**config.mk**
```make
export PLATFORM = asap7
export DESIGN_NAME = mc_ctrl_flat
export DESIGN_NICKNAME = d
export VERILOG_FILES = /design/src/rtl/mc_ctrl_pkg.sv /design/src/rtl/mc_ctrl_if.sv /design/src/rtl/mc_ctrl_decode.sv /design/src/rtl/mc_ctrl.sv /design/src/flat_wrapper.sv
export SDC_FILE = /design/constraint.sdc
export NUM_CORES = 1
export LEC_CHECK = 0
export ABC_CLOCK_PERIOD_IN_PS = 630
export BUFFER_PORTS_ARGS = -buffer_cell BUFx2_ASAP7_75t_R
export CAP_MARGIN = 25
export CORE_ASPECT_RATIO = 0.75
export CORE_MARGIN = 2.5
export CORE_UTILIZATION = 45
export CORNER = BC
export CTS_BUF_LIST = BUFx4_ASAP7_75t_R BUFx8_ASAP7_75t_R BUFx16f_ASAP7_75t_R
export CTS_CLUSTER_SIZE = 30
export DETAILED_ROUTE_END_ITERATION = 10
export GPL_ROUTABILITY_DRIVEN = 0
export GPL_TIMING_DRIVEN = 0
export PLACE_DENSITY = 0.8
export SYNTH_ARGS = -nofsm -noshare
export SYNTH_HDL_FRONTEND = slang
export SYNTH_SLANG_ARGS = --single-unit
```
**constraint.sdc**
```tcl
# times in ps, capacitances in fF
create_clock -name clk -period 630 [get_ports clk]
set_input_delay 189 -clock clk [delete_from_list [all_inputs] [get_ports clk]]
set_output_delay 189 -clock clk [all_outputs]
set_load 0.5 [all_outputs]
```
**src/rtl/mc_ctrl_pkg.sv**
```systemverilog
// Shared encodings for the multi-cycle MIPS controller and its datapath.
package mc_defs;

  typedef enum logic [2:0] {
    ST_FETCH  = 3'd0,
    ST_DECODE = 3'd1,
    ST_EXEC   = 3'd2,
    ST_MEM    = 3'd3,
    ST_WB     = 3'd4,
    ST_HALT   = 3'd7
  } state_e;

  localparam logic [5:0] OP_RTYPE = 6'b000000;
  localparam logic [5:0] OP_ORI   = 6'b001101;
  localparam logic [5:0] OP_LW    = 6'b100011;
  localparam logic [5:0] OP_SW    = 6'b101011;
  localparam logic [5:0] OP_BEQ   = 6'b000100;
  localparam logic [5:0] OP_LUI   = 6'b001111;
  localparam logic [5:0] OP_J     = 6'b000010;
  localparam logic [5:0] OP_JAL   = 6'b000011;

  localparam logic [5:0] FN_ADDU  = 6'b100001;
  localparam logic [5:0] FN_SUBU  = 6'b100011;
  localparam logic [5:0] FN_JR    = 6'b001000;

  localparam logic [2:0] ALU_ADD  = 3'd0;
  localparam logic [2:0] ALU_SUB  = 3'd1;
  localparam logic [2:0] ALU_OR   = 3'd2;
  localparam logic [2:0] ALU_LUI  = 3'd3;

  localparam logic [1:0] REGDST_RT = 2'd0;
  localparam logic [1:0] REGDST_RD = 2'd1;
  localparam logic [1:0] REGDST_RA = 2'd2;

  localparam logic [1:0] WTR_ALU  = 2'd0;
  localparam logic [1:0] WTR_MEM  = 2'd1;
  localparam logic [1:0] WTR_PC4  = 2'd2;

  // One-hot instruction class; all zero means the instruction is illegal.
  typedef struct packed {
    logic addu;
    logic subu;
    logic jr;
    logic ori;
    logic lw;
    logic sw;
    logic beq;
    logic lui;
    logic j;
    logic jal;
  } instr_class_t;

endpackage

```
**src/rtl/mc_ctrl_if.sv**
```systemverilog
// Control bus between the multi-cycle sequencer and the MIPS datapath.
interface mc_ctrl_if #(parameter int CNT_W = 32);
  import mc_defs::*;

  logic [31:0]      instr;
  logic             eq;
  logic             im_ready;
  logic             dm_ready;
  logic             ir_we;
  logic             pc_we;
  logic             WeGrf;
  logic             WeDm;
  logic [1:0]       RegDst;
  logic [1:0]       WhichtoReg;
  logic             AluSrc;
  logic [2:0]       AluOp;
  logic             sign;
  logic             branch;
  logic             JType;
  logic             jr;
  logic [2:0]       state;
  logic             illegal;
  logic             halted;
  logic [CNT_W-1:0] retired;

  // Datapath side: supplies IR, flags and memory readiness, consumes controls.
  modport master (
    output instr, eq, im_ready, dm_ready,
    input  ir_we, pc_we, WeGrf, WeDm, RegDst, WhichtoReg, AluSrc, AluOp,
           sign, branch, JType, jr, state, illegal, halted, retired
  );

  // Sequencer side.
  modport slave (
    input  instr, eq, im_ready, dm_ready,
    output ir_we, pc_we, WeGrf, WeDm, RegDst, WhichtoReg, AluSrc, AluOp,
           sign, branch, JType, jr, state, illegal, halted, retired
  );

endinterface

```
**src/rtl/mc_ctrl_decode.sv**
```systemverilog
// Purely combinational instruction classifier for the sequencer.
module mc_decode
  import mc_defs::*;
(
  input  logic [31:0]  instr_i,
  output instr_class_t cls_o,
  output logic         illegal_o
);

  logic [5:0] opcode;
  logic [5:0] funct;
  logic       unusedFields;

  assign opcode       = instr_i[31:26];
  assign funct        = instr_i[5:0];
  assign unusedFields = ^instr_i[25:6];

  // Map opcode/funct onto exactly one class bit, or none for unknown encodings.
  always_comb begin
    cls_o = '0;
    case (opcode)
      OP_RTYPE: begin
        case (funct)
          FN_ADDU: cls_o.addu = 1'b1;
          FN_SUBU: cls_o.subu = 1'b1;
          FN_JR:   cls_o.jr   = 1'b1;
          default: ;
        endcase
      end
      OP_ORI:  cls_o.ori = 1'b1;
      OP_LW:   cls_o.lw  = 1'b1;
      OP_SW:   cls_o.sw  = 1'b1;
      OP_BEQ:  cls_o.beq = 1'b1;
      OP_LUI:  cls_o.lui = 1'b1;
      OP_J:    cls_o.j   = 1'b1;
      OP_JAL:  cls_o.jal = 1'b1;
      default: ;
    endcase
  end

  assign illegal_o = (cls_o == '0);

endmodule

```
**src/rtl/mc_ctrl.sv**
```systemverilog
// Multi-cycle sequencer: steps the datapath through FETCH/DECODE/EXEC/MEM/WB,
// waits on memory ready handshakes, counts retired instructions and halts
// when a memory never answers.
module mc_ctrl
  import mc_defs::*;
#(
  parameter int CNT_W       = 32,
  parameter int MEM_TIMEOUT = 16
) (
  input logic     clk,
  input logic     reset,
  mc_ctrl_if.slave bus
);

  localparam int              WAIT_W   = $clog2(MEM_TIMEOUT + 1);
  localparam logic [WAIT_W-1:0] WAIT_MAX = WAIT_W'(MEM_TIMEOUT);

  state_e             state_q, state_d;
  logic [WAIT_W-1:0]  waitCnt_q, waitCnt_d, waitInc;
  logic [CNT_W-1:0]   retired_q;

  instr_class_t       cls;
  logic               isIllegal;

  logic               irWe, pcWe, weGrf, weDm;
  logic [1:0]         regDst, whichtoReg;
  logic               aluSrc, signExt, branchSel, jType, jrSel, illegalPulse;
  logic [2:0]         aluOp;
  logic               aluSrcI, signI;
  logic [2:0]         aluOpI;

  mc_decode uDecode (
    .instr_i   (bus.instr),
    .cls_o     (cls),
    .illegal_o (isIllegal)
  );

  // ALU setup for the current instruction, used from EXEC through WB.
  always_comb begin
    aluSrcI = cls.ori | cls.lw | cls.sw | cls.lui;
    signI   = cls.lw | cls.sw;
    aluOpI  = ALU_ADD;
    if (cls.subu || cls.beq) aluOpI = ALU_SUB;
    else if (cls.ori)        aluOpI = ALU_OR;
    else if (cls.lui)        aluOpI = ALU_LUI;
  end

  assign waitInc = (waitCnt_q == WAIT_MAX) ? waitCnt_q : waitCnt_q + 1'b1;

  // Next-state and control decode; everything defaults to idle.
  always_comb begin
    state_d      = state_q;
    waitCnt_d    = '0;
    irWe         = 1'b0;
    pcWe         = 1'b0;
    weGrf        = 1'b0;
    weDm         = 1'b0;
    regDst       = REGDST_RT;
    whichtoReg   = WTR_ALU;
    aluSrc       = 1'b0;
    aluOp        = ALU_ADD;
    signExt      = 1'b0;
    branchSel    = 1'b0;
    jType        = 1'b0;
    jrSel        = 1'b0;
    illegalPulse = 1'b0;
    case (state_q)
      ST_FETCH: begin
        irWe = bus.im_ready;
        if (bus.im_ready)           state_d = ST_DECODE;
        else if (waitInc >= WAIT_MAX) state_d = ST_HALT;
        else                        waitCnt_d = waitInc;
      end
      ST_DECODE: begin
        state_d = ST_EXEC;
        if (cls.j) begin
          pcWe = 1'b1; jType = 1'b1; state_d = ST_FETCH;
        end else if (cls.jal) begin
          pcWe = 1'b1; jType = 1'b1; weGrf = 1'b1;
          regDst = REGDST_RA; whichtoReg = WTR_PC4; state_d = ST_FETCH;
        end else if (cls.jr) begin
          pcWe = 1'b1; jrSel = 1'b1; state_d = ST_FETCH;
        end else if (isIllegal) begin
          pcWe = 1'b1; illegalPulse = 1'b1; state_d = ST_FETCH;
        end
      end
      ST_EXEC: begin
        aluSrc = aluSrcI; aluOp = aluOpI; signExt = signI;
        if (cls.beq) begin
          pcWe = 1'b1; branchSel = bus.eq; state_d = ST_FETCH;
        end else if (cls.lw || cls.sw) begin
          state_d = ST_MEM;
        end else begin
          state_d = ST_WB;
        end
      end
      ST_MEM: begin
        aluSrc = aluSrcI; aluOp = aluOpI; signExt = signI;
        weDm   = cls.sw;
        if (bus.dm_ready) begin
          pcWe    = cls.sw;
          state_d = cls.sw ? ST_FETCH : ST_WB;
        end else if (waitInc >= WAIT_MAX) begin
          state_d = ST_HALT;
        end else begin
          waitCnt_d = waitInc;
        end
      end
      ST_WB: begin
        aluSrc = aluSrcI; aluOp = aluOpI; signExt = signI;
        weGrf      = 1'b1;
        pcWe       = 1'b1;
        regDst     = (cls.addu || cls.subu) ? REGDST_RD : REGDST_RT;
        whichtoReg = cls.lw ? WTR_MEM : WTR_ALU;
        state_d    = ST_FETCH;
      end
      ST_HALT: state_d = ST_HALT;
      default: state_d = ST_FETCH;
    endcase
  end

  // State, wait counter and retire counter; reset abandons any instruction.
  always_ff @(posedge clk) begin
    if (!reset) begin
      state_q   <= ST_FETCH;
      waitCnt_q <= '0;
      retired_q <= '0;
    end else begin
      state_q   <= state_d;
      waitCnt_q <= waitCnt_d;
      if (pcWe) retired_q <= retired_q + 1'b1;
    end
  end

  assign bus.ir_we      = reset & irWe;
  assign bus.pc_we      = reset & pcWe;
  assign bus.WeGrf      = reset & weGrf;
  assign bus.WeDm       = reset & weDm;
  assign bus.illegal    = reset & illegalPulse;
  assign bus.RegDst     = regDst;
  assign bus.WhichtoReg = whichtoReg;
  assign bus.AluSrc     = aluSrc;
  assign bus.AluOp      = aluOp;
  assign bus.sign       = signExt;
  assign bus.branch     = branchSel;
  assign bus.JType      = jType;
  assign bus.jr         = jrSel;
  assign bus.state      = state_q;
  assign bus.halted     = (state_q == ST_HALT);
  assign bus.retired    = retired_q;

endmodule

```
**src/flat_wrapper.sv**
```systemverilog
// flat-port wrapper written by rule: the top's interface ports become plain ports
module mc_ctrl_flat import mc_defs::*;
#(
  parameter int CNT_W       = 32,
  parameter int MEM_TIMEOUT = 16
)
  (clk, reset, bus_instr, bus_eq, bus_im_ready, bus_dm_ready, bus_ir_we, bus_pc_we, bus_WeGrf, bus_WeDm, bus_RegDst, bus_WhichtoReg, bus_AluSrc, bus_AluOp, bus_sign, bus_branch, bus_JType, bus_jr, bus_state, bus_illegal, bus_halted, bus_retired);
  mc_ctrl_if #(.CNT_W(CNT_W)) bus_i ();
  input logic clk;
  input logic reset;
  input wire logic [$bits(bus_i.instr)-1:0] bus_instr;
  input wire logic [$bits(bus_i.eq)-1:0] bus_eq;
  input wire logic [$bits(bus_i.im_ready)-1:0] bus_im_ready;
  input wire logic [$bits(bus_i.dm_ready)-1:0] bus_dm_ready;
  output wire logic [$bits(bus_i.ir_we)-1:0] bus_ir_we;
  output wire logic [$bits(bus_i.pc_we)-1:0] bus_pc_we;
  output wire logic [$bits(bus_i.WeGrf)-1:0] bus_WeGrf;
  output wire logic [$bits(bus_i.WeDm)-1:0] bus_WeDm;
  output wire logic [$bits(bus_i.RegDst)-1:0] bus_RegDst;
  output wire logic [$bits(bus_i.WhichtoReg)-1:0] bus_WhichtoReg;
  output wire logic [$bits(bus_i.AluSrc)-1:0] bus_AluSrc;
  output wire logic [$bits(bus_i.AluOp)-1:0] bus_AluOp;
  output wire logic [$bits(bus_i.sign)-1:0] bus_sign;
  output wire logic [$bits(bus_i.branch)-1:0] bus_branch;
  output wire logic [$bits(bus_i.JType)-1:0] bus_JType;
  output wire logic [$bits(bus_i.jr)-1:0] bus_jr;
  output wire logic [$bits(bus_i.state)-1:0] bus_state;
  output wire logic [$bits(bus_i.illegal)-1:0] bus_illegal;
  output wire logic [$bits(bus_i.halted)-1:0] bus_halted;
  output wire logic [$bits(bus_i.retired)-1:0] bus_retired;
  assign bus_i.instr = bus_instr;
  assign bus_i.eq = bus_eq;
  assign bus_i.im_ready = bus_im_ready;
  assign bus_i.dm_ready = bus_dm_ready;
  assign bus_ir_we = bus_i.ir_we;
  assign bus_pc_we = bus_i.pc_we;
  assign bus_WeGrf = bus_i.WeGrf;
  assign bus_WeDm = bus_i.WeDm;
  assign bus_RegDst = bus_i.RegDst;
  assign bus_WhichtoReg = bus_i.WhichtoReg;
  assign bus_AluSrc = bus_i.AluSrc;
  assign bus_AluOp = bus_i.AluOp;
  assign bus_sign = bus_i.sign;
  assign bus_branch = bus_i.branch;
  assign bus_JType = bus_i.JType;
  assign bus_jr = bus_i.jr;
  assign bus_state = bus_i.state;
  assign bus_illegal = bus_i.illegal;
  assign bus_halted = bus_i.halted;
  assign bus_retired = bus_i.retired;
  mc_ctrl #(.CNT_W(CNT_W), .MEM_TIMEOUT(MEM_TIMEOUT)) u_core (.clk(clk), .reset(reset), .bus(bus_i));
endmodule
```
== Word-level counts from Yosys, hierarchy flattened ==
Cells that the tools add are included.

* Register bits: 40
* Input port bits: 37
* Output and inout bits: 53
* Logic and storage cells: 101

* Add/sub/neg operators: 2
* Order comparisons: 1
* Equality and inequality tests: 16
* Mux-type cells: 63
* Bitwise operators: 9
* Reductions and logical operators: 7

{| class="wikitable"
|+ Operators with widths
! kind !! count
|-
| 3-bit 2-to-1 mux || 13
|-
| 1-bit 2-to-1 mux || 36
|-
| 32-bit by 1-bit adder with 32-bit output, second input constant || 1
|-
| 6-bit equality test, second input constant || 4
|-
| 5-bit 2-to-1 mux || 4
|-
| 6-bit by 4-bit equality test with 1-bit output, second input constant || 3
|-
| 3-bit one-hot mux with 5 select lines || 1
|-
| 6-bit by 2-bit equality test with 1-bit output, second input constant || 2
|-
| 10-bit logical NOT || 1
|-
| 5-bit one-hot mux with 2 select lines || 1
|-
| 2-bit 2-to-1 mux || 4
|-
| 2-bit one-hot mux with 2 select lines || 2
|-
| 3-bit by 2-bit equality test with 1-bit output, second input constant || 2
|-
| 3-bit equality test, second input constant || 2
|-
| 6-bit by 3-bit equality test with 1-bit output, second input constant || 1
|-
| 6-bit logical NOT || 1
|-
| 5-bit by 1-bit adder with 5-bit output, second input constant || 1
|-
| 1-bit bitwise AND || 5
|-
| 5-bit equality test, second input constant || 1
|-
| 5-bit >= comparator, second input constant || 1
|-
| 1-bit bitwise OR || 4
|-
| 1-bit one-hot mux with 4 select lines || 1
|-
| 3-bit by 1-bit equality test with 1-bit output, second input constant || 1
|-
| 3-bit logical NOT || 1
|-
| other kinds (3) || 5
|}

== Longest topological paths before layout ==
Gate-level depths: netlist (run 1).

* Depth in word-level cells: 10
* Depth in mapped cells: 8
* Mapped depth without buffers: 6

== Modules after synthesis ==
A second synthesis (run 1) with hierarchy kept.

* Cells, all modules: 308
* Area, all modules: 35.459 um^2

{| class="wikitable"
|+ Modules (own cells, without submodules)
! module !! instances !! cells each !! area an instance (um^2)
|-
| mc_ctrl || 1 || 270 || 32.368
|-
| mc_decode || 1 || 38 || 3.091
|}

== Worst setup path before layout (run 1) ==
No wires, ideal clock.

* Path kind: input to output
* Start: input port bus_instr[30]
* End: output port bus_pc_we
* Arrival: 324.0 ps
* Data required time: 441.0 ps
* Path slack: 117.0 ps
* Stages on the path: 5
* Path buffers: 0
* Cell sequence: OR4x1 > OR5x1 > AND2x2 > AO21x1 > AND2x2

* Cells in the longest elaborated chain, start to end: 9
* Elaborated cells on any way between the ends: 25

{| class="wikitable"
|+ RTL lines
! what !! line !! source
|-
| start, declared || flat_wrapper.sv:11 || <nowiki>input wire logic [$bits(bus_i.instr)-1:0] bus_instr;</nowiki>
|-
| 6-bit by 2-bit equality test with 1-bit output (tied with other cells) || mc_ctrl_decode.sv:21 || <nowiki>case (opcode)</nowiki>
|-
| 1-bit 2-to-1 mux / 3-bit 2-to-1 mux (equally long branches) || mc_ctrl_decode.sv:21 ||
|-
| 10-bit logical NOT || mc_ctrl_decode.sv:41 || <nowiki>assign illegal_o = (cls_o == '0);</nowiki>
|-
| 1-bit 2-to-1 mux || mc_ctrl.sv:83 || <nowiki>end else if (isIllegal) begin</nowiki>
|-
| 1-bit 2-to-1 mux || mc_ctrl.sv:81 || <nowiki>end else if (cls.jr) begin</nowiki>
|-
| 1-bit 2-to-1 mux || mc_ctrl.sv:78 || <nowiki>end else if (cls.jal) begin</nowiki>
|-
| 1-bit 2-to-1 mux || mc_ctrl.sv:76 || <nowiki>if (cls.j) begin</nowiki>
|-
| 1-bit one-hot mux with 4 select lines (*) || mc_ctrl.sv:67 || <nowiki>case (state_q)</nowiki>
|-
| 1-bit bitwise AND (*) || mc_ctrl.sv:136 || <nowiki>assign bus.pc_we = reset & pcWe;</nowiki>
|-
| end, declared || flat_wrapper.sv:16 || <nowiki>output wire logic [$bits(bus_i.pc_we)-1:0] bus_pc_we;</nowiki>
|}

Every way passes the cells marked *; elsewhere a longest branch is shown, timed or not.

== Worst setup path after layout (run 1) ==
* Start: input port bus_instr[31]
* End: output port bus_pc_we

Same word-level chain as after synthesis.

==> flow_summary_export.csv, run 1 <==
group,metric,value,unit
sta,finalSetupTns,0,ps
global_routing,m2_usage,10.7,%
floorplanning,core_area,78.0,um^2
global_routing,use_m3,11.4,%
synth,synth_cells,311,
synth,syn_nets,348,
clock_tree,cts_buffers,5,
global_routing,track_usage,5.39,%
detailed_routing,drc,0,
synth,yosysWarnings,1,
detailed_routing,via_per_inst,7.17,
global_routing,grt_max_degree,12,
layout,fin_util,56.2,%
critical_path,worstSetupPathType,"input pin to output port",
critical_path,setup.worst_path.end_class,"output port",
layout,finalNonFillerCells,443,
global_routing,top_usage_layer,"M3",
placed_design,placed_cells,435,
sta,finalSetupViolCount,0,
clock_tree,hold_buffers,0,
critical_path,path_cells,"BUFx2 > OR4x1 > OR5x1 > AND2x2 > AO21x1 > AND2x2 > BUFx2",
global_routing,grt_pass1_wl,1420,um
critical_path,path_buf_inv,2,
detailed_routing,wire_per_inst,2.04,um
synth,synth.top_cells.by_count,"INVx1, DFFHQNx1, OA21x2",
sta,hold_violations,0,
critical_path,slowest_delay,42,ps
sta,setup_slack,72.1,ps
clock_tree,postCtsSetupBuffers,0,
synth,yosys-top-cells-area,"DFFHQNx1, OA21x2, INVx1",
critical_path,crit_family,"simple AND/OR/NAND/NOR gates",
clock_tree,cts_tree,"done",
min_path,hold_path.class,"flop to flop",
synth,synth_top_area_share,31.2,%
critical_path,start_kind,"input pin",
placed_design,dpl_cell_area,43.1,um^2
layout,diodes,0,
clock_tree,htree_levels,2,
critical_path,cp_max_fo,8,
clock_tree,insertion_delay,43,ps
synth,netlist_area,36.5,um^2
synth,ys.flop_type,"DFFHQNx1",
layout,ff_latch_area,11.4,um^2
detailed_routing,first_iter_violations,56,
run_status,status,"finished, final reports clean",
run,maxCapViolations,0,
clock_tree,cts_root_buffer,"BUFx4",
sta,rsz0062_at_grt,"false",
placed_design,pre_cts_ws,72.3,ps
floorplanning,core.rowCount,28,
global_routing,grtUsagem4,2.07,%
power,p_total,0.173,mW
synth,netlist-cell-type-count,30,
synth,ys_ff_latch,39,
synth,yosysMostFrequentCell,"INVx1",
floorplanning,start_util,46.8,%
sta,timing.fmax,1790,MHz
floorplanning,die_area,197,um^2
clock_tree,clkSinkCount,39,
floorplanning,die_w,15.4,um
sta,fin_hold_ws,45.9,ps
synth,syn_area_per_cell,0.117,um^2
floorplanning,io_pins,90,
power,power.leakage,29.3,nW
sta,worstMarginPinSlew,51.4,ps
sta,relSlewSlack,83.9,%
layout,multi_input_area,21.3,um^2
critical_path,required,441,ps
sta,post-route-min-period,558,ps
critical_path,cp.arrival,369,ps
critical_path,slowest_stage,"OR5x1",
layout,fill_cells,450,
clock_tree,clk_path_buf_depth,2,
power,peakVddDrop,1.99,mV
sta,skew,3.16,ps
sta,drv_slew,0,
detailed_routing,vias,3178,
synth,yosysTopAreaCell,"DFFHQNx1",
global_routing,grt.overflow.total,0,
detailed_routing,dr.pass1.iters,4,
detailed_routing,drt_wl_total,905,um
layout,final_cell_area,43.8,um^2
placed_design,port_buffers,68,
detailed_routing,ant_nets,0,
layout,syn_to_final_growth,20.2,%
global_routing,grt_pass1_vias,2946,
sta,final.period_utilization,88.6,%
floorplanning,fp.dieH,12.8,um
clock_tree,clk_pin_slew,15,ps
clock_tree,cts_resized,0,
synth,ys_seq_area_share,31.2,%
synth,ys_async_sr_fraction,0,%
layout,layout-drive-gt1-share,41.6,%
power,powerDensity,3940,nW/um^2
placed_design,place_hpwl,737,um
layout,finalNetCount,423,
-- state kept, by name, summed over array words and instances, names as in the netlist --
signal and count:
u_core.bus.retired 32, u_core.waitCnt_q 4, u_core.bus.state 3
-- cell type report --
cell class	instances	area share (%)
repair buffers	68	11.3
multi-input cells	202	48.6
tie cells	1	0.0998
plain buffers	18	3.43
well taps	56	3.73
clock inverters	1	0.133
inverters	51	5.09
clock buffers	7	1.63
flip-flops and latches	39	25.9
-- power by group --
| group | total, mW | internal (mW) | switching [mW] | leakage, nW |
|---|---|---|---|---|
| clock | 0.0577 | 0.0270 | 0.0307 | 0.565 |
| sequential | 0.0949 | 0.0938 | 0.00102 | 6.43 |
| combinational | 0.0201 | 0.00793 | 0.0122 | 22.3 |
| total | 0.173 | 0.129 | 0.0439 | 29.3 |
-- final timing paths --
path	start	end	slack, ps	cells past startpoint
max	bus_instr[31]	bus_pc_we	72	7
min	u_core.waitCnt_q[3]$_SDFF_PN0_	u_core.waitCnt_q[3]$_SDFF_PN0_	46	2
max reg2reg	u_core.bus.retired[2]$_SDFFE_PN0P_	u_core.bus.retired[27]$_SDFFE_PN0P_	365	8
min reg2reg	u_core.waitCnt_q[3]$_SDFF_PN0_	u_core.waitCnt_q[3]$_SDFF_PN0_	46	2
-- worst reg2reg max path: stages, from the launching register on --
cell	delay (ps)
DFFHQNx1	49
OR4x1	33
BUFx6f	16
OR4x2	35
BUFx6f	17
OR3x2	32
OR5x1	40
OR3x1	25
AOI21x1	9
-- kinds of logic after synthesis --
kind of cell	count (synthesis)	share of synthesized area, %
AOI/OAI and AO/OA	74	22.6
xor gates and xnor gates	2	0.880
buffers and inverters	69	10.2
DFF	39	31.2
other	1	0.120
and+or+nand+nor	126	35.0
-- placed cells by master, fill, tap and decap left out, types with 6 or more instances in the layout --
cell type and n:
OA211x2 8, OAI21x1 17, BUFx2 81, OR5x1 8, INVx1 51, AND2x2 16
BUFx4 7, NOR2x1 8, AO21x1 9, OR3x1 20, AND4x1 6, AND3x1 12
OR2x2 7, NOR3x1 9, DFFHQNx1 39, OR4x1 21, AOI21x1 15, OA21x2 22
-- layer usage --
metal,wire [um],up-vias
M1,-,1243
M2,320,1654
M3,444,217
M4,86,64
M5,54,0
M6,0,0
M7,0,-
(Power assumes the default switching activity.)
==> run 2: changes to the inputs <==
Settings changed: REMOVE_ABC_BUFFERS set to 1.
==> run 2 against run 1 <==
Net effect: combinational power down 3%; clock power up 4.0%; routed wire length down 6.6%; sequential share of layout area up 0.49 points; critical path depth unchanged; worst hold slack better by 0.51 ps; sequential cell count unchanged; register-to-register slack worse by 3 ps; non-clock buffer count down 14; maximum frequency up 0.30%; clock skew up 0.59 ps.
==> flow_summary_export.csv, run 2 (synthesis results as in run 1) <==
group,metric,value,unit
power,power.leakage,28.5,nW
clock_tree,cts_root_buffer,"BUFx4",
detailed_routing,drt_wl_total,845,um
layout,mostFrequentLayoutCells,"BUFx2, INVx1, DFFHQNx1",
critical_path,r2r_setup_slack,362,ps
critical_path,required,441,ps
placed_design,port_buffers,68,
layout,finalNetCount,409,
sta,timing.fmax,1800,MHz
run,maxCapViolations,0,
clock_tree,postCtsSetupBuffers,0,
sta,post-route-min-period,556,ps
critical_path,start_kind,"input pin",
floorplanning,fp.dieH,12.8,um
sta,relSlewSlack,58.6,%
critical_path,path_buf_inv,2,
clock_tree,cts_buffers,5,
layout,largest_reg_flops,32,
critical_path,cp.arrival,367,ps
clock_tree,cts_tree,"done",
floorplanning,die_w,15.4,um
floorplanning,core_area,78.0,um^2
sta,drv_slew,0,
sta,rsz0062_at_grt,"false",
detailed_routing,wire_per_inst,1.97,um
sta,worstMarginPinSlew,133,ps
power,powerDensity,4050,nW/um^2
floorplanning,core.rowCount,28,
min_path,hold_end,"u_core.waitCnt_q[3]$_SDFF_PN0_",
critical_path,setup.worst_path.end_class,"output port",
clock_tree,clkSinkCount,39,
detailed_routing,drc,0,
detailed_routing,first_iter_violations,64,
min_path,hold_path.class,"flop to flop",
global_routing,grt_pass1_wl,1340,um
floorplanning,die_area,197,um^2
global_routing,grt_pass1_vias,2733,
critical_path,cp_max_fo,8,
detailed_routing,vias,2960,
detailed_routing,via_per_inst,6.90,
layout,fin_util,55.2,%
global_routing,grt.overflow.total,0,
critical_path,r2r-end,"u_core.bus.retired[27]$_SDFFE_PN0P_",
sta,final.period_utilization,88.3,%
critical_path,reg2reg_depth,6,
sta,finalSetupViolCount,0,
sta,hold_violations,0,
detailed_routing,ant_nets,0,
detailed_routing,dr.pass1.iters,3,
run_status,status,"finished, final reports clean",
layout,diodes,0,
critical_path,worstSetupPathType,"input pin to output port",
sta,finalSetupTns,0,ps
min_path,holdPathStages,2,
floorplanning,start_util,46.8,%
clock_tree,clk_pin_slew,17,ps
min_path,worstHoldStart,"u_core.waitCnt_q[3]$_SDFF_PN0_",
clock_tree,insertion_delay,43,ps
layout,fill_cells,440,
layout,syn_to_final_growth,18.0,%
layout,layout-drive-gt1-share,39.4,%
critical_path,slowest_stage,"OR5x1",
floorplanning,io_pins,90,
critical_path,slowest_delay,42,ps
clock_tree,htree_levels,2,
critical_path,r2r-start,"u_core.bus.retired[2]$_SDFFE_PN0P_",
critical_path,path_cells,"BUFx2 > OR4x1 > OR5x1 > AND2x2 > AO21x1 > AND2x2 > BUFx2",
power,peakVddDrop,1.50,mV
clock_tree,cts_resized,0,
clock_tree,hold_buffers,0,
global_routing,track_usage,5.13,%
global_routing,grt_max_degree,30,
sta,skew,3.75,ps
critical_path,crit_family,"simple AND/OR/NAND/NOR gates",
clock_tree,clk_path_buf_depth,2,
placed_design,place_hpwl,684,um
layout,final_common_cell,"BUFx2",
-- run 2: worst reg2reg max path: cells and delay by family, from the launching register on --
family | cells | stage delay (ps)
AO/OA/AOI/OAI | 1 | 9
AND/OR/NAND/NOR | 5 | 198
flip-flops | 1 | 48
-- run 2: metal layers --
metal | global-route usage, % | routed length (um)
M2 | 10.5 | 305
M3 | 9.14 | 373
M4 | 4.19 | 133
M5 | 1.38 | 33
M6 | 0 | 0
M7 | 0 | 0
-- run 2: where the power goes --
part	internal (mW)	leakage (nW)	switching (mW)
Combinational	0.00809	21.4	0.0114
Sequential	0.0938	6.43	0.00107
Clock	0.0275	0.614	0.0325
Total	0.129	28.5	0.0450
-- run 2: cell type report --
cell class                      instances  area, um^2  area share [%]
Tie cell                                1      0.0437           0.102
Inverter                               51        2.23            5.19
Clock inverter                          2       0.131           0.305
Sequential cell                        39        11.4            26.4
Multi-Input combinational cell        202        21.3            49.6
Clock buffer                            6       0.685            1.59
Tap cell                               56        1.63            3.80
Timing Repair Buffer                   72        5.60            13.0
-- run 2: metrics by stage --
stage | cell area [um^2] | hold WS (ps) | worst slack [ps] | total power, mW | std cells
2_1_floorplan | 35.0 | 43.6 | 117 | 0.109 | 293
3_3_place_gp | 41.6 | 44.9 | 75.2 | 0.116 | 417
3_5_place_dp | 42.2 | 45.0 | 74.3 | 0.118 | 421
4_1_cts | 43.0 | 45.6 | 73.8 | 0.175 | 429
5_1_grt | 43.0 | 47.5 | 68.7 | 0.179 | 429
6_report | 43.0 | 46.4 | 73.7 | 0.174 | 429
-- run 2: worst max path at each step --
stage / cells after the start / start / end
3_5_place_dp: 7 / bus_instr[31] / bus_pc_we
6_report: 7 / bus_instr[31] / bus_pc_we
3_3_place_gp: 7 / bus_instr[31] / bus_pc_we
4_1_cts: 7 / bus_instr[31] / bus_pc_we
2_1_floorplan: 5 / bus_instr[30] / bus_pc_we
5_1_grt: 7 / bus_instr[31] / bus_pc_we
==> run 3: changes to the inputs <==
Settings changed: ABC_AREA set to 1, PLACE_DENSITY 0.8 to 0.78, SLEW_MARGIN set to 15.
==> run 3 against run 2 <==
Net effect: first-iteration DRC count down 45%; combinational power up 44%; setup slack worse by 20 ps; sequential power up 0.6%; critical endpoint unchanged.
==> flow_summary_export.csv, run 3 <==
group,metric,value,unit
run_status,status,"finished, final reports clean",
floorplanning,start_util,46.4,%
global_routing,grt_pass1_vias,3169,
detailed_routing,via_per_inst,6.35,
synth,synth_top_area_share,25.7,%
floorplanning,core.rowCount,31,
layout,finalNonFillerCells,518,
critical_path,required,441,ps
sta,finalSetupTns,0,ps
global_routing,grtUsagem4,3.35,%
sta,rsz0062_at_grt,"false",
layout,fin_util,53.1,%
global_routing,grt_pass1_wl,1500,um
detailed_routing,dr.pass1.iters,4,
critical_path,r2r_setup_slack,358,ps
synth,netlist_area,44.2,um^2
layout,largest_reg_flops,32,
global_routing,grt_max_degree,23,
clock_tree,cts_resized,0,
clock_tree,hold_buffers,0,
sta,relSlewSlack,48.0,%
detailed_routing,drt_wl_total,939,um
clock_tree,cts_root_buffer,"BUFx4",
global_routing,grt.overflow.total,0,
sta,post-route-min-period,576,ps
critical_path,cp-startpoint,"bus_instr[29]",
synth,ys_async_sr_fraction,0,%
sta,finalSetupViolCount,0,
critical_path,setup.worst_path.end_class,"output port",
sta,timing.fmax,1730,MHz
layout,final_common_cell,"BUFx2",
detailed_routing,wire_per_inst,1.81,um
global_routing,use_m3,10.0,%
sta,worstMarginPinSlew,167,ps
critical_path,r2r-start,"u_core.bus.state[2]$_SDFF_PN0_",
layout,final_cell_area,50.6,um^2
clock_tree,clk_path_buf_depth,2,
sta,drv_slew,0,
power,peakVddDrop,1.19,mV
global_routing,top_usage_layer,"M2",
layout,syn_to_final_growth,14.5,%
layout,diodes,0,
synth,yosys-top-cells-area,"DFFHQNx1, NOR2x1, NAND2x1",
clock_tree,cts_tree,"done",
floorplanning,core_area,95.4,um^2
placed_design,placed_cells,510,
layout,mostFrequentLayoutCells,"BUFx2, INVx1, NOR2x1",
synth,ys_seq_area_share,25.7,%
power,power.leakage,30.7,nW
placed_design,place_hpwl,767,um
synth,netlist-cell-type-count,31,
global_routing,track_usage,5.17,%
clock_tree,insertion_delay,44,ps
power,powerDensity,3480,nW/um^2
min_path,hold_path.class,"flop to flop",
run,maxCapViolations,0,
clock_tree,cts_buffers,5,
global_routing,m2_usage,10.6,%
critical_path,reg2reg_depth,10,
synth,synth.top_cells.by_count,"INVx1, NOR2x1, NAND2x1",
critical_path,start_kind,"input pin",
sta,skew,4.40,ps
placed_design,dpl_cell_area,50.0,um^2
synth,syn_area_per_cell,0.113,um^2
clock_tree,clkSinkCount,39,
clock_tree,htree_levels,2,
floorplanning,die_area,223,um^2
min_path,worstHoldStart,"u_core.bus.retired[4]$_SDFFE_PN0P_",
sta,final.period_utilization,91.5,%
synth,synth_cells,393,
placed_design,port_buffers,68,
min_path,holdPathStages,1,
synth,yosysTopAreaCell,"DFFHQNx1",
detailed_routing,drc,0,
floorplanning,die_w,16.4,um
critical_path,cp_max_fo,15,
critical_path,worstSetupPathType,"input pin to output port",
layout,finalNetCount,492,
detailed_routing,vias,3289,
clock_tree,postCtsSetupBuffers,0,
detailed_routing,first_iter_violations,35,
floorplanning,fp.dieH,13.6,um
synth,ys_ff_latch,39,
critical_path,cp.arrival,387,ps
detailed_routing,ant_nets,0,
power,p_total,0.176,mW
layout,layout-drive-gt1-share,29.8,%
floorplanning,io_pins,90,
synth,ys.flop_type,"DFFHQNx1",
clock_tree,clk_pin_slew,22,ps
synth,yosysWarnings,1,
sta,hold_violations,0,
## run 3: final timing paths
check	to
setup / recovery	bus_pc_we
hold / removal	u_core.bus.retired[4]$_SDFFE_PN0P_
setup reg to reg	u_core.bus.retired[2]$_SDFFE_PN0P_
hold reg to reg	u_core.bus.retired[4]$_SDFFE_PN0P_
## run 3: critical path: stages
cell and delay, ps:
BUFx2 14, INVx1 14, NAND2x1 15, NOR2x1 14
NAND2x1 15, NAND3x1 15, OAI21x1 52, BUFx12f 28
AND2x2 16, BUFx2 13
## run 3: logic make-up after synthesis
kind of cell,share of synthesized area [%]
AOI/OAI and AO/OA,16.7
xor gates and xnor gates,4.71
buffers and inverters,10.3
DFF,25.7
other,0.0989
and+or+nand+nor,42.6
## run 3: routing by layer
layer | part of all wire, % | wire length [um]
M7 | 0 | 0
M6 | 0 | 0
M5 | 3.8 | 36
M4 | 14 | 127
M3 | 45 | 420
M2 | 38 | 355
## run 3: layout make-up
cell class	count	area, um^2
repair buffers	70	5.42
flip-flops and latches	39	11.4
tie cells	1	0.0437
multi-input cells	272	28.3
fillers	527	44.7
well taps	62	1.81
clock buffers	5	0.510
inverters	66	3.03
clock inverters	3	0.175
## run 3: power breakdown
group	internal [mW]	total (mW)	switching, mW
combinational	0.0101	0.0281	0.0180
clock	0.0206	0.0529	0.0322
sequential	0.0941	0.0955	0.00137
total	0.125	0.176	0.0516
## run 3: stage by stage
step / hold slack [ps] / setup WS, ps
floorplan: 38.8 / 49.2
global placement: 39.9 / -7.20
detailed placement: 40.7 / 50.7
CTS: 40.7 / 51.3
global route: 42.6 / 42.0
finish: 40.7 / 53.6
